## config.mk

```make
export PLATFORM = ihp-sg13g2
export DESIGN_NAME = debounce_sync
export DESIGN_NICKNAME = d
export VERILOG_FILES = /design/src/rtl/debounce_sync.sv
export SDC_FILE = /design/constraint.sdc
export NUM_CORES = 1
export LEC_CHECK = 0
export ABC_AREA = 1
export BUFFER_PORTS_ARGS = -buffer_cell sg13g2_buf_1
export CAP_MARGIN = 20
export CORE_AREA = 25 25 88 91
export DETAILED_ROUTE_END_ITERATION = 6
export DIE_AREA = 0 0 113 116
export RECOVER_POWER = 25
export SLEW_MARGIN = 30
export SYNTH_ARGS = -nofsm -noshare
export SYNTH_HDL_FRONTEND = slang
export SYNTH_SLANG_ARGS = --single-unit
export TNS_END_PERCENT = 30
```

## constraint.sdc

```tcl
create_clock -name clk -period 1.3 [get_ports clk]
set_input_delay 0.26 -clock clk [delete_from_list [all_inputs] [get_ports clk]]
set_output_delay 0.26 -clock clk [all_outputs]
set_load 0.02 [all_outputs]
```

## src/rtl/debounce_sync.sv

```systemverilog
// debounce_sync: conditions one raw asynchronous input into a clean, synchronous
// level. A flop synchronizer feeds a four-state qualification FSM. The FSM drives
// a registered level, one-cycle rise/fall pulses and a counter of accepted rises.
//
// Handshake note: this block has no valid/ready interface. Its outputs are
// levels and pulses. rise/fall are registered, high for one cycle only, and
// are never high together.
module debounce_sync #(
    parameter int SYNC_STAGES     = 2,
    parameter int DEBOUNCE_CYCLES = 4,
    parameter int EVT_W           = 8
) (
    input  logic             clk,
    input  logic             rst,
    input  logic             din,
    output logic             dout,
    output logic             rise,
    output logic             fall,
    output logic             busy,
    output logic [EVT_W-1:0] evt_cnt
);

    localparam int CNT_W = $clog2(DEBOUNCE_CYCLES + 1);
    localparam logic [CNT_W-1:0] CNT_LAST = CNT_W'(DEBOUNCE_CYCLES - 1);
    localparam logic [CNT_W-1:0] CNT_ONE  = CNT_W'(1);

    localparam logic [1:0] IDLE_LO = 2'd0;
    localparam logic [1:0] WAIT_HI = 2'd1;
    localparam logic [1:0] IDLE_HI = 2'd2;
    localparam logic [1:0] WAIT_LO = 2'd3;

    logic [SYNC_STAGES-1:0] sync_q;
    logic                   sync_out;
    logic [1:0]             state_q, state_d;
    logic [CNT_W-1:0]       cnt_q, cnt_d;
    logic                   dout_q, dout_d;
    logic                   rise_q, rise_d;
    logic                   fall_q, fall_d;
    logic [EVT_W-1:0]       evt_q, evt_d;

    assign sync_out = sync_q[SYNC_STAGES-1];

    // Synchronizer chain: din enters at bit 0 and shifts toward the FSM.
    always_ff @(posedge clk) begin
        if (rst) begin
            sync_q <= '0;
        end else begin
            sync_q <= {sync_q[SYNC_STAGES-2:0], din};
        end
    end

    // Qualification FSM next-state logic. A new level is accepted only after
    // DEBOUNCE_CYCLES consecutive mismatching samples. Any sample that matches
    // the current level restarts qualification from zero.
    always_comb begin
        state_d = state_q;
        cnt_d   = cnt_q;
        dout_d  = dout_q;
        rise_d  = 1'b0;
        fall_d  = 1'b0;
        evt_d   = evt_q;
        case (state_q)
            IDLE_LO: begin
                dout_d = 1'b0;
                cnt_d  = '0;
                if (sync_out) begin
                    if (DEBOUNCE_CYCLES == 1) begin
                        state_d = IDLE_HI;
                        dout_d  = 1'b1;
                        rise_d  = 1'b1;
                        evt_d   = evt_q + EVT_W'(1);
                    end else begin
                        state_d = WAIT_HI;
                        cnt_d   = CNT_ONE;
                    end
                end
            end
            WAIT_HI: begin
                if (!sync_out) begin
                    state_d = IDLE_LO;
                    cnt_d   = '0;
                end else if (cnt_q == CNT_LAST) begin
                    state_d = IDLE_HI;
                    cnt_d   = '0;
                    dout_d  = 1'b1;
                    rise_d  = 1'b1;
                    evt_d   = evt_q + EVT_W'(1);
                end else begin
                    cnt_d = cnt_q + CNT_ONE;
                end
            end
            IDLE_HI: begin
                dout_d = 1'b1;
                cnt_d  = '0;
                if (!sync_out) begin
                    if (DEBOUNCE_CYCLES == 1) begin
                        state_d = IDLE_LO;
                        dout_d  = 1'b0;
                        fall_d  = 1'b1;
                    end else begin
                        state_d = WAIT_LO;
                        cnt_d   = CNT_ONE;
                    end
                end
            end
            WAIT_LO: begin
                if (sync_out) begin
                    state_d = IDLE_HI;
                    cnt_d   = '0;
                end else if (cnt_q == CNT_LAST) begin
                    state_d = IDLE_LO;
                    cnt_d   = '0;
                    dout_d  = 1'b0;
                    fall_d  = 1'b1;
                end else begin
                    cnt_d = cnt_q + CNT_ONE;
                end
            end
            default: begin
                state_d = IDLE_LO;
                cnt_d   = '0;
                dout_d  = 1'b0;
            end
        endcase
    end

    // FSM, counters and output registers. Reset discards any candidate in flight.
    always_ff @(posedge clk) begin
        if (rst) begin
            state_q <= IDLE_LO;
            cnt_q   <= '0;
            dout_q  <= 1'b0;
            rise_q  <= 1'b0;
            fall_q  <= 1'b0;
            evt_q   <= '0;
        end else begin
            state_q <= state_d;
            cnt_q   <= cnt_d;
            dout_q  <= dout_d;
            rise_q  <= rise_d;
            fall_q  <= fall_d;
            evt_q   <= evt_d;
        end
    end

    assign busy    = (state_q == WAIT_HI) || (state_q == WAIT_LO);
    assign dout    = dout_q;
    assign rise    = rise_q;
    assign fall    = fall_q;
    assign evt_cnt = evt_q;

endmodule

```

==> impl_metrics.csv, run 1 <==
group,metric,value,unit
pwr,ir_drop,2.063,mV
synthesis,seq_area_frac_synth,0.5927,
timing,hold_violations,0,
worst_setup_path,cp-end-kind,"flop",
timing,max_freq,1062,MHz
timing,finalSetupTns,0,ns
run_status,status,"completed",
synthesis,ys_types,24,
timing,timing.final.crit_share,0.7241,
pwr,pwr_density_cell,551.0,mW/mm^2
detailed_routing,final_antenna_net_count,0,
floorplan,die_h,116,microns
cells_and_area,final_nets,126,
detailed_routing,drt-initial-drc-count,38,
clocking,htree_levels,2,
clocking,cts_setup_buffers,0,
placement,gp_congestion,0.4782,
floorplan,n_tap_cell,0,
grt,use_metal2,0.06962,
clocking,cts_buffer_depth,2,
timing,relSlewSlack,0.9444,
grt,grt_max_degree,8,
worst_setup_path,crit_type,"flop to flop",
detailed_routing,drcViolationCount,0,
cells_and_area,drive_gt1_frac,0.1382,
cells_and_area,final_util,0.4407,
timing,whs,0.2060,ns
clocking,cts.clk_slew.worst_paths,0.06,ns
synthesis,syn_area,0.001488,sq mm
timing,rsz0062_at_grt,"no",
worst_setup_path,critPathLaunchType,"flop",
timing,fin_crit,0.9414,ns
worst_setup_path,crit_arrival,1.02,ns
floorplan,die_w,113,microns
floorplan,rows,17,
timing,drv_fanout,0,
grt,busiest_layer,"Metal2",
floorplan,core,0.004010,sq mm
clocking,cts_buffers,5,
synthesis,ys_ff_latch,18,
pwr,p_leak,142.7,nW
grt,grt_pass1_vias,618,
placement,dp_hpwl,1800,microns
timing,fin_worst_skew,0.003713,ns
timing,fin_ws,0.3586,ns
clocking,cts_hold_buf,0,
floorplan,start_util,0.3710,
grt,use_metal4,0,
pwr,total_power,0.9738,mW
grt,antenna_found_initial,0,
timing,tightest_slew,0.1394,ns
timing,setup_viol,0,
placement,port_buffers,14,
job,drv_cap,0,
synthesis,syn_avg_cell_area,17.50,sq um
grt,grt_first_pass_wirelength,3787,microns
synthesis,yosysWarningCount,1,
floorplan,dieArea,0.01311,sq mm
timing,finalMaxSlewViolations,0,
cells_and_area,area_growth,18.78,%
min_path,hp-class,"input pin to flop",
placement,post-place-ws,0.3456,ns
detailed_routing,drt_wl_total,2216,microns
clocking,cts-root-buf,"buf_2",
grt,grt.overflow.total,0,
grt,grt_usage,0.02755,
grt,global_route.usage.metal3,0.04311,
clocking,clock_latency,0.19,ns
cells_and_area,antenna_cells,0,
clocking,cts_tree,"built",
clocking,cts.repair.resized,0,
synthesis,synthCells,85,
detailed_routing,wl_per_cell,18.02,microns
detailed_routing,routed_via_density,4.837,
floorplan,io_pins,15,
detailed_routing,first_pass_iters,4,
clocking,clock_sinks,18,
worst_setup_path,crit_fanout,7,
worst_setup_path,worstPathRequired,1.37,ns
detailed_routing,vias,595,
cell usage in the layout (no fill, tap or decap):
master / n
nor2_2: 4
nor2b_1: 4
nand4_1: 1
xnor2_1: 1
inv_4: 2
nor4_1: 1
xor2_1: 1
nor2b_2: 2
nand2_1: 5
buf_2: 5
o21ai_1: 2
nand3b_1: 2
nor3_2: 1
nand2_2: 2
nor2_1: 12
nor3_1: 4
inv_1: 10
dfrbpq_1: 18
nand2b_1: 1
nand3_1: 5
a21oi_2: 1
a21o_1: 1
tiehi: 18
a21oi_1: 5
buf_1: 15
stage by stage:
| stage | cell area [sq um] | cells |
|---|---|---|
| after floorplan | 1611 | 102 |
| after global placement | 1711 | 116 |
| after detailed placement | 1711 | 116 |
| after CTS | 1767 | 123 |
| after global routing | 1767 | 123 |
| final | 1767 | 123 |
worst paths after layout:
kind,start,endpoint,slack [ns],depth (start not counted)
setup / recovery,state_q[0],evt_cnt[6],0.36,6
setup reg to reg,state_q[0],evt_cnt[6],0.36,6
hold / removal,din,sync_q[0],0.21,2
hold reg to reg,sync_q[0],sync_q[1],0.26,1
metal layers:
layer | wire length, microns | vias to the layer above
Metal2 | 1150 | 233
Metal3 | 986 | 19
Metal1 | - | 343
Metal4 | 80 | 0
Metal5 | 0 | -
power breakdown:
group / internal (mW) / total [mW] / switching, mW
clock network: 0.0809 / 0.202 / 0.121
logic: 0.00552 / 0.0203 / 0.0147
registers: 0.750 / 0.752 / 0.00223
synthesized netlist by cell type (all sizes together):
cell type | number | area [sq um]
nor4 | 1 | 10.89
buf | 1 | 9.072
nor2b | 6 | 61.69
xor2 | 1 | 14.52
a21oi | 6 | 59.88
nand3 | 5 | 45.36
nand3b | 2 | 25.40
nand4 | 1 | 10.89
nor2 | 16 | 130.6
tiehi | 1 | 7.258
xnor2 | 1 | 14.52
inv | 10 | 65.32
nand2 | 7 | 58.06
a21o | 1 | 12.70
dfrbpq | 18 | 881.8
o21ai | 2 | 18.14
nand2b | 1 | 9.072
nor3 | 5 | 52.62
critical path, stage by stage (launching register included):
cell and delay [ns]:
dfrbpq_1 0.26, nand3_1 0.13, nor2_2 0.15, inv_4 0.07
nor2b_2 0.08, nand2_2 0.08, a21oi_2 0.06
final cells by class:
type / instances / area [sq um]
Clock buffer: 5 / 45.36
Clock inverter: 2 / 10.89
Fill cell: 259 / 2243
Inverter: 10 / 65.32
Multi-Input combinational cell: 55 / 524.4
Sequential cell: 18 / 881.8
Tie cell: 18 / 130.6
Timing Repair Buffer: 15 / 108.9
logic make-up after synthesis:
kind of cell	after synthesis	synth area share
other cells	1	0.004878
compound gates	9	0.06098
buf+inv	11	0.05000
flops	18	0.5927
simple gates	44	0.2720
xor+xnor	2	0.01951
sequential cells by signal, summed over array words and instances (netlist names):
register / count
state_q: 2
cnt_q: 3
sync_q: 2
evt_cnt: 8
rise: 1
fall: 1
dout: 1
Power figures use the tool's default switching activity.
==> run 2: changes to the inputs <==
clock period = 0.8 ns   (was 1.3 ns; I/O delays follow)
==> impl_metrics.csv, run 2 (synthesis results as in run 1) <==
group,metric,value,unit
run_status,status,"finished with violations",
run_status,violations,"setup timing",
cells_and_area,final_util,0.4995,
floorplan,io_pins,15,
pwr,p_int,1.380,mW
worst_setup_path,worstPathRequired,0.88,ns
detailed_routing,wl_per_cell,17.18,microns
placement,port_buffers,14,
pwr,pwr_density_cell,800.3,mW/mm^2
floorplan,n_tap_cell,0,
cells_and_area,area_growth,34.63,%
pwr,combPwrFrac,0.027,
timing,finalSetupTns,-0.3513,ns
timing,timing.final.crit_share,1.089,
detailed_routing,vias,660,
placement,post-place-ws,-0.08832,ns
detailed_routing,first_pass_iters,3,
clocking,cts-root-buf,"buf_2",
detailed_routing,drt_wl_total,2491,microns
detailed_routing,final_antenna_net_count,0,
timing,rsz0062_at_grt,"yes",
cells_and_area,stdcell_count,145,
clocking,cts_buffers,5,
clocking,htree_levels,2,
grt,grt_usage,0.02904,
clocking,clock_latency,0.19,ns
worst_setup_path,crit_arrival,0.95,ns
clocking,cts.clk_slew.worst_paths,0.06,ns
job,drv_cap,0,
timing,tightest_slew,0.1365,ns
worst_setup_path,critPathLaunchType,"flop",
timing,fin_crit,0.8712,ns
floorplan,rows,17,
floorplan,dieArea,0.01311,sq mm
clocking,cts_tree,"built",
pwr,pwr-share-seq,0.763,
placement,dp_hpwl,1989,microns
cells_and_area,antenna_cells,0,
pwr,clock_power_share,0.211,
timing,fin_worst_skew,0.008206,ns
floorplan,start_util,0.3710,
clocking,cts_hold_buf,0,
cells_and_area,final_nets,147,
detailed_routing,wl_metal3,1092,microns
pwr,switching_share,0.1391,
timing,hold_violations,0,
grt,grt.overflow.total,0,
grt,grt_pass1_vias,699,
detailed_routing,drcViolationCount,0,
worst_setup_path,crit_type,"flop to flop",
worst_setup_path,crit_fanout,6,
detailed_routing,routed_via_density,4.552,
floorplan,die_h,116,microns
timing,fin_ws,-0.07116,ns
pwr,ir_drop,4.218,mV
pwr,power_switching,0.2229,mW
timing,relSlewSlack,0.9456,
grt,grt_first_pass_wirelength,4075,microns
cells_and_area,design_area,0.002003,sq mm
placement,gp_congestion,0.4779,
cells_and_area,final_common_cell,"buf_1",
cells_and_area,drive_gt1_frac,0.2552,
placement,dp.cells,134,
timing,finalMaxSlewViolations,0,
grt,antenna_found_initial,0,
cells_and_area,largest_reg_flops,8,
clocking,cts_buffer_depth,2,
timing,drv_fanout,0,
floorplan,core,0.004010,sq mm
min_path,hp-class,"input pin to flop",
detailed_routing,wl_metal4,15,microns
timing,setup_viol,8,
placement,place_area,0.001856,sq mm
grt,grt_max_degree,7,
timing,max_freq,1148,MHz
worst_setup_path,cp-end-kind,"flop",
clocking,clock_sinks,18,
cells_and_area,layout_common_cells,"buf_1 (31), tiehi (18), nor2_1 (11)",
cells_and_area,fill_cells,241,
pwr,p_leak,132.1,nW
detailed_routing,drt-initial-drc-count,34,
detailed_routing,metal2_length,1383,microns
floorplan,die_w,113,microns
run 2: cell type report:
class / instances / area (sq um) / area share
multi-input combinational: 55 / 542.5 / 0.2708
timing repair buffer: 36 / 301.2 / 0.1504
clock buffer: 6 / 52.62 / 0.02627
sequential: 18 / 898.1 / 0.4484
inverter: 10 / 67.13 / 0.03351
clock inverter: 2 / 10.89 / 0.005435
tie: 18 / 130.6 / 0.06522
run 2: path summary, 6_finish.rpt:
path	from	endpoint	slack [ns]	depth (start not counted)
max	cnt_q[2]	evt_cnt[6]	-0.07	7
min	din	sync_q[0]	0.11	2
min reg2reg	sync_q[0]	sync_q[1]	0.26	1
max reg2reg	cnt_q[2]	evt_cnt[6]	-0.07	7
run 2: through the flow:
| stage | hold WS [ns] | power [mW] |
|---|---|---|
| after global placement | 0.2474 | 1.279 |
| after CTS | 0.1026 | 1.615 |
| after detailed placement | 0.2515 | 1.280 |
| after global routing | 0.08803 | 1.661 |
| after floorplan | 0.2464 | 1.268 |
| final | 0.1114 | 1.603 |
run 2: routing by layer:
metal,track usage,vias up,part of all wire
Metal1,-,389,-
Metal2,0.07208,267,0.56
Metal3,0.04647,4,0.44
Metal4,0,0,0.0060
Metal5,0,-,0
run 2: what timing repair did:
item | CTS | global route
resized for setup | 7 | 8
setup endpoints to repair | 15 | 19
gates cloned | 0 | 0
pin swaps | 3 | 1
setup buffers | 2 | 1
run 2: power groups by stage:
stage | Clock [mW] | Combinational [mW] | Sequential [mW]
after floorplan | 0 | 0.0247 | 1.24
after global placement | 0 | 0.0382 | 1.24
after detailed placement | 0 | 0.0389 | 1.24
after CTS | 0.353 | 0.0416 | 1.22
after global routing | 0.393 | 0.0486 | 1.22
final | 0.338 | 0.0425 | 1.22
run 2: worst max-delay path, stage by stage, from the launching register on:
cell and delay [ns]:
dfrbpq_2 0.20, inv_4 0.02, nand3_1 0.09, nor2_2 0.15, inv_4 0.07, nor2b_2 0.08, nand2_2 0.08, a21oi_2 0.06
==> run 3: changes to the inputs <==
clock period = 1.05 ns   (was 0.8 ns; I/O delays follow)
==> impl_metrics.csv, run 3 (synthesis results as in run 1) <==
group,metric,value,unit
detailed_routing,vias,605,
clocking,cts_tree,"built",
grt,grt.overflow.total,0,
grt,grt_usage,0.02795,
timing,finalMaxSlewViolations,0,
worst_setup_path,crit_fanout,6,
grt,antenna_found_initial,0,
clocking,clock_latency,0.19,ns
floorplan,core,0.004010,sq mm
placement,place_area,0.001725,sq mm
timing,drv_fanout,0,
pwr,ir_drop,3.912,mV
clocking,cts_buffer_depth,2,
min_path,hp-class,"input pin to flop",
floorplan,io_pins,15,
pwr,pwr_density_cell,673.5,mW/mm^2
worst_setup_path,worstPathRequired,1.12,ns
timing,max_freq,1050,MHz
worst_setup_path,worstReg2RegEnd,"evt_cnt[6]",
min_path,hp-start,"din",
pwr,combPwrFrac,0.023,
cells_and_area,layout_common_cells,"dfrbpq_1 (18), tiehi (18), buf_1 (18)",
worst_setup_path,timing.critical_path.from,"cnt_q[0]",
worst_setup_path,r2r_slack,0.1,ns
worst_setup_path,critPathLaunchType,"flop",
floorplan,rows,17,
pwr,p_int,1.036,mW
timing,fin_worst_skew,0.004301,ns
worst_setup_path,r2r_start,"cnt_q[0]",
timing,setup_viol,0,
worst_setup_path,crit_buf_inv,1,
detailed_routing,first_pass_iters,4,
floorplan,start_util,0.3710,
detailed_routing,routed_via_density,4.802,
floorplan,dieArea,0.01311,sq mm
clocking,cts.clk_slew.worst_paths,0.06,ns
detailed_routing,drt-initial-drc-count,34,
worst_setup_path,crit_family,"simple AND/OR/NAND/NOR gates",
timing,finalSetupTns,0,ns
timing,fin_crit,0.9520,ns
timing,whs,0.1618,ns
timing,tightest_slew,0.1437,ns
detailed_routing,drt_wl_total,2275,microns
placement,gp_congestion,0.4786,
pwr,power_switching,0.1689,mW
cells_and_area,drive_gt1_frac,0.1349,
pwr,pwr-share-seq,0.772,
grt,grt_first_pass_wirelength,3852,microns
min_path,min_to,"sync_q[0]",
cells_and_area,final_nets,129,
clocking,cts_buffers,5,
placement,dp.cells,118,
cells_and_area,area_growth,20.24,%
floorplan,die_w,113,microns
placement,port_buffers,14,
cells_and_area,stdcell_count,126,
pwr,clock_power_share,0.205,
cells_and_area,design_area,0.001789,sq mm
worst_setup_path,crit_arrival,1.02,ns
worst_setup_path,cpPeakStageDelay,0.22,ns
placement,dp_hpwl,1846,microns
clocking,clock_sinks,18,
clocking,htree_levels,2,
job,drv_cap,0,
timing,hold_violations,0,
clocking,cts-root-buf,"buf_2",
pwr,p_leak,138.7,nW
min_path,hold_depth,2,
grt,grt_pass1_vias,649,
timing,timing.final.crit_share,0.9067,
clocking,cts_hold_buf,0,
pwr,switching_share,0.1401,
detailed_routing,drcViolationCount,0,
run_status,status,"completed",
cells_and_area,antenna_cells,0,
worst_setup_path,worstPathCellList,"nand3_1, nor2_2, inv_4, nor2b_2, nand2_2, a21oi_2",
grt,grt_max_degree,7,
floorplan,die_h,116,microns
detailed_routing,final_antenna_net_count,0,
worst_setup_path,crit_type,"flop to flop",
timing,relSlewSlack,0.9427,
cells_and_area,largest_reg_flops,8,
worst_setup_path,cp-end-kind,"flop",
detailed_routing,wl_per_cell,18.06,microns
floorplan,n_tap_cell,0,
worst_setup_path,slowest_stage,"dfrbpq_1",
worst_setup_path,r2r_cells,6,
## run 3: cell count changes in the layout (fill, tap and decap cells not counted), sizes merged
cell,previous run,this run
buf,42,23
## run 3: worst max path at each step
stage	end	depth (start not counted)
after floorplan	evt_cnt[5]	7
after global placement	evt_cnt[5]	8
after detailed placement	evt_cnt[5]	7
after CTS	evt_cnt[6]	6
after global routing	evt_cnt[7]	5
final	evt_cnt[6]	6
## run 3: layout make-up
class / count / area, sq um
clock buffers: 5 / 45.36
clock inverters: 2 / 10.89
fillers: 269 / 2221
inverters: 10 / 65.32
multi-input cells: 55 / 524.4
flip-flops and latches: 18 / 881.8
tie cells: 18 / 130.6
repair buffers: 18 / 130.6
## run 3: what timing repair did
item | 4_1_cts | 5_1_grt
endpoints found under the setup margin | 0 | 1
setup buffers | 0 | 1
gates resized for setup | 0 | 0
## run 3: power by group through the flow
stage	clock network [mW]	logic [mW]	registers [mW]
after floorplan	0	0.0188	0.946
after global placement	0	0.0263	0.945
after detailed placement	0	0.0268	0.945
after CTS	0.259	0.0268	0.929
after global routing	0.292	0.0325	0.927
final	0.247	0.0272	0.930
## run 3: through the flow
stage | setup WS (ns) | util | power [mW]
2_1_floorplan | 0.1655 | - | 0.9650
3_3_place_gp | 0.1627 | 0.4303 | 0.9713
3_5_place_dp | 0.1124 | 0.4303 | 0.9720
4_1_cts | 0.08455 | 0.4443 | 1.216
5_1_grt | -0.004289 | 0.4462 | 1.252
6_report | 0.09797 | 0.4462 | 1.205
## run 3: routing by layer
layer   routed length [microns]  global-route usage  vias to the layer above
Metal5                        0                   0                        -
Metal4                        5                   0                        0
Metal3                     1028             0.04451                        2
Metal2                     1241             0.06962                      254
Metal1                        -                   -                      349
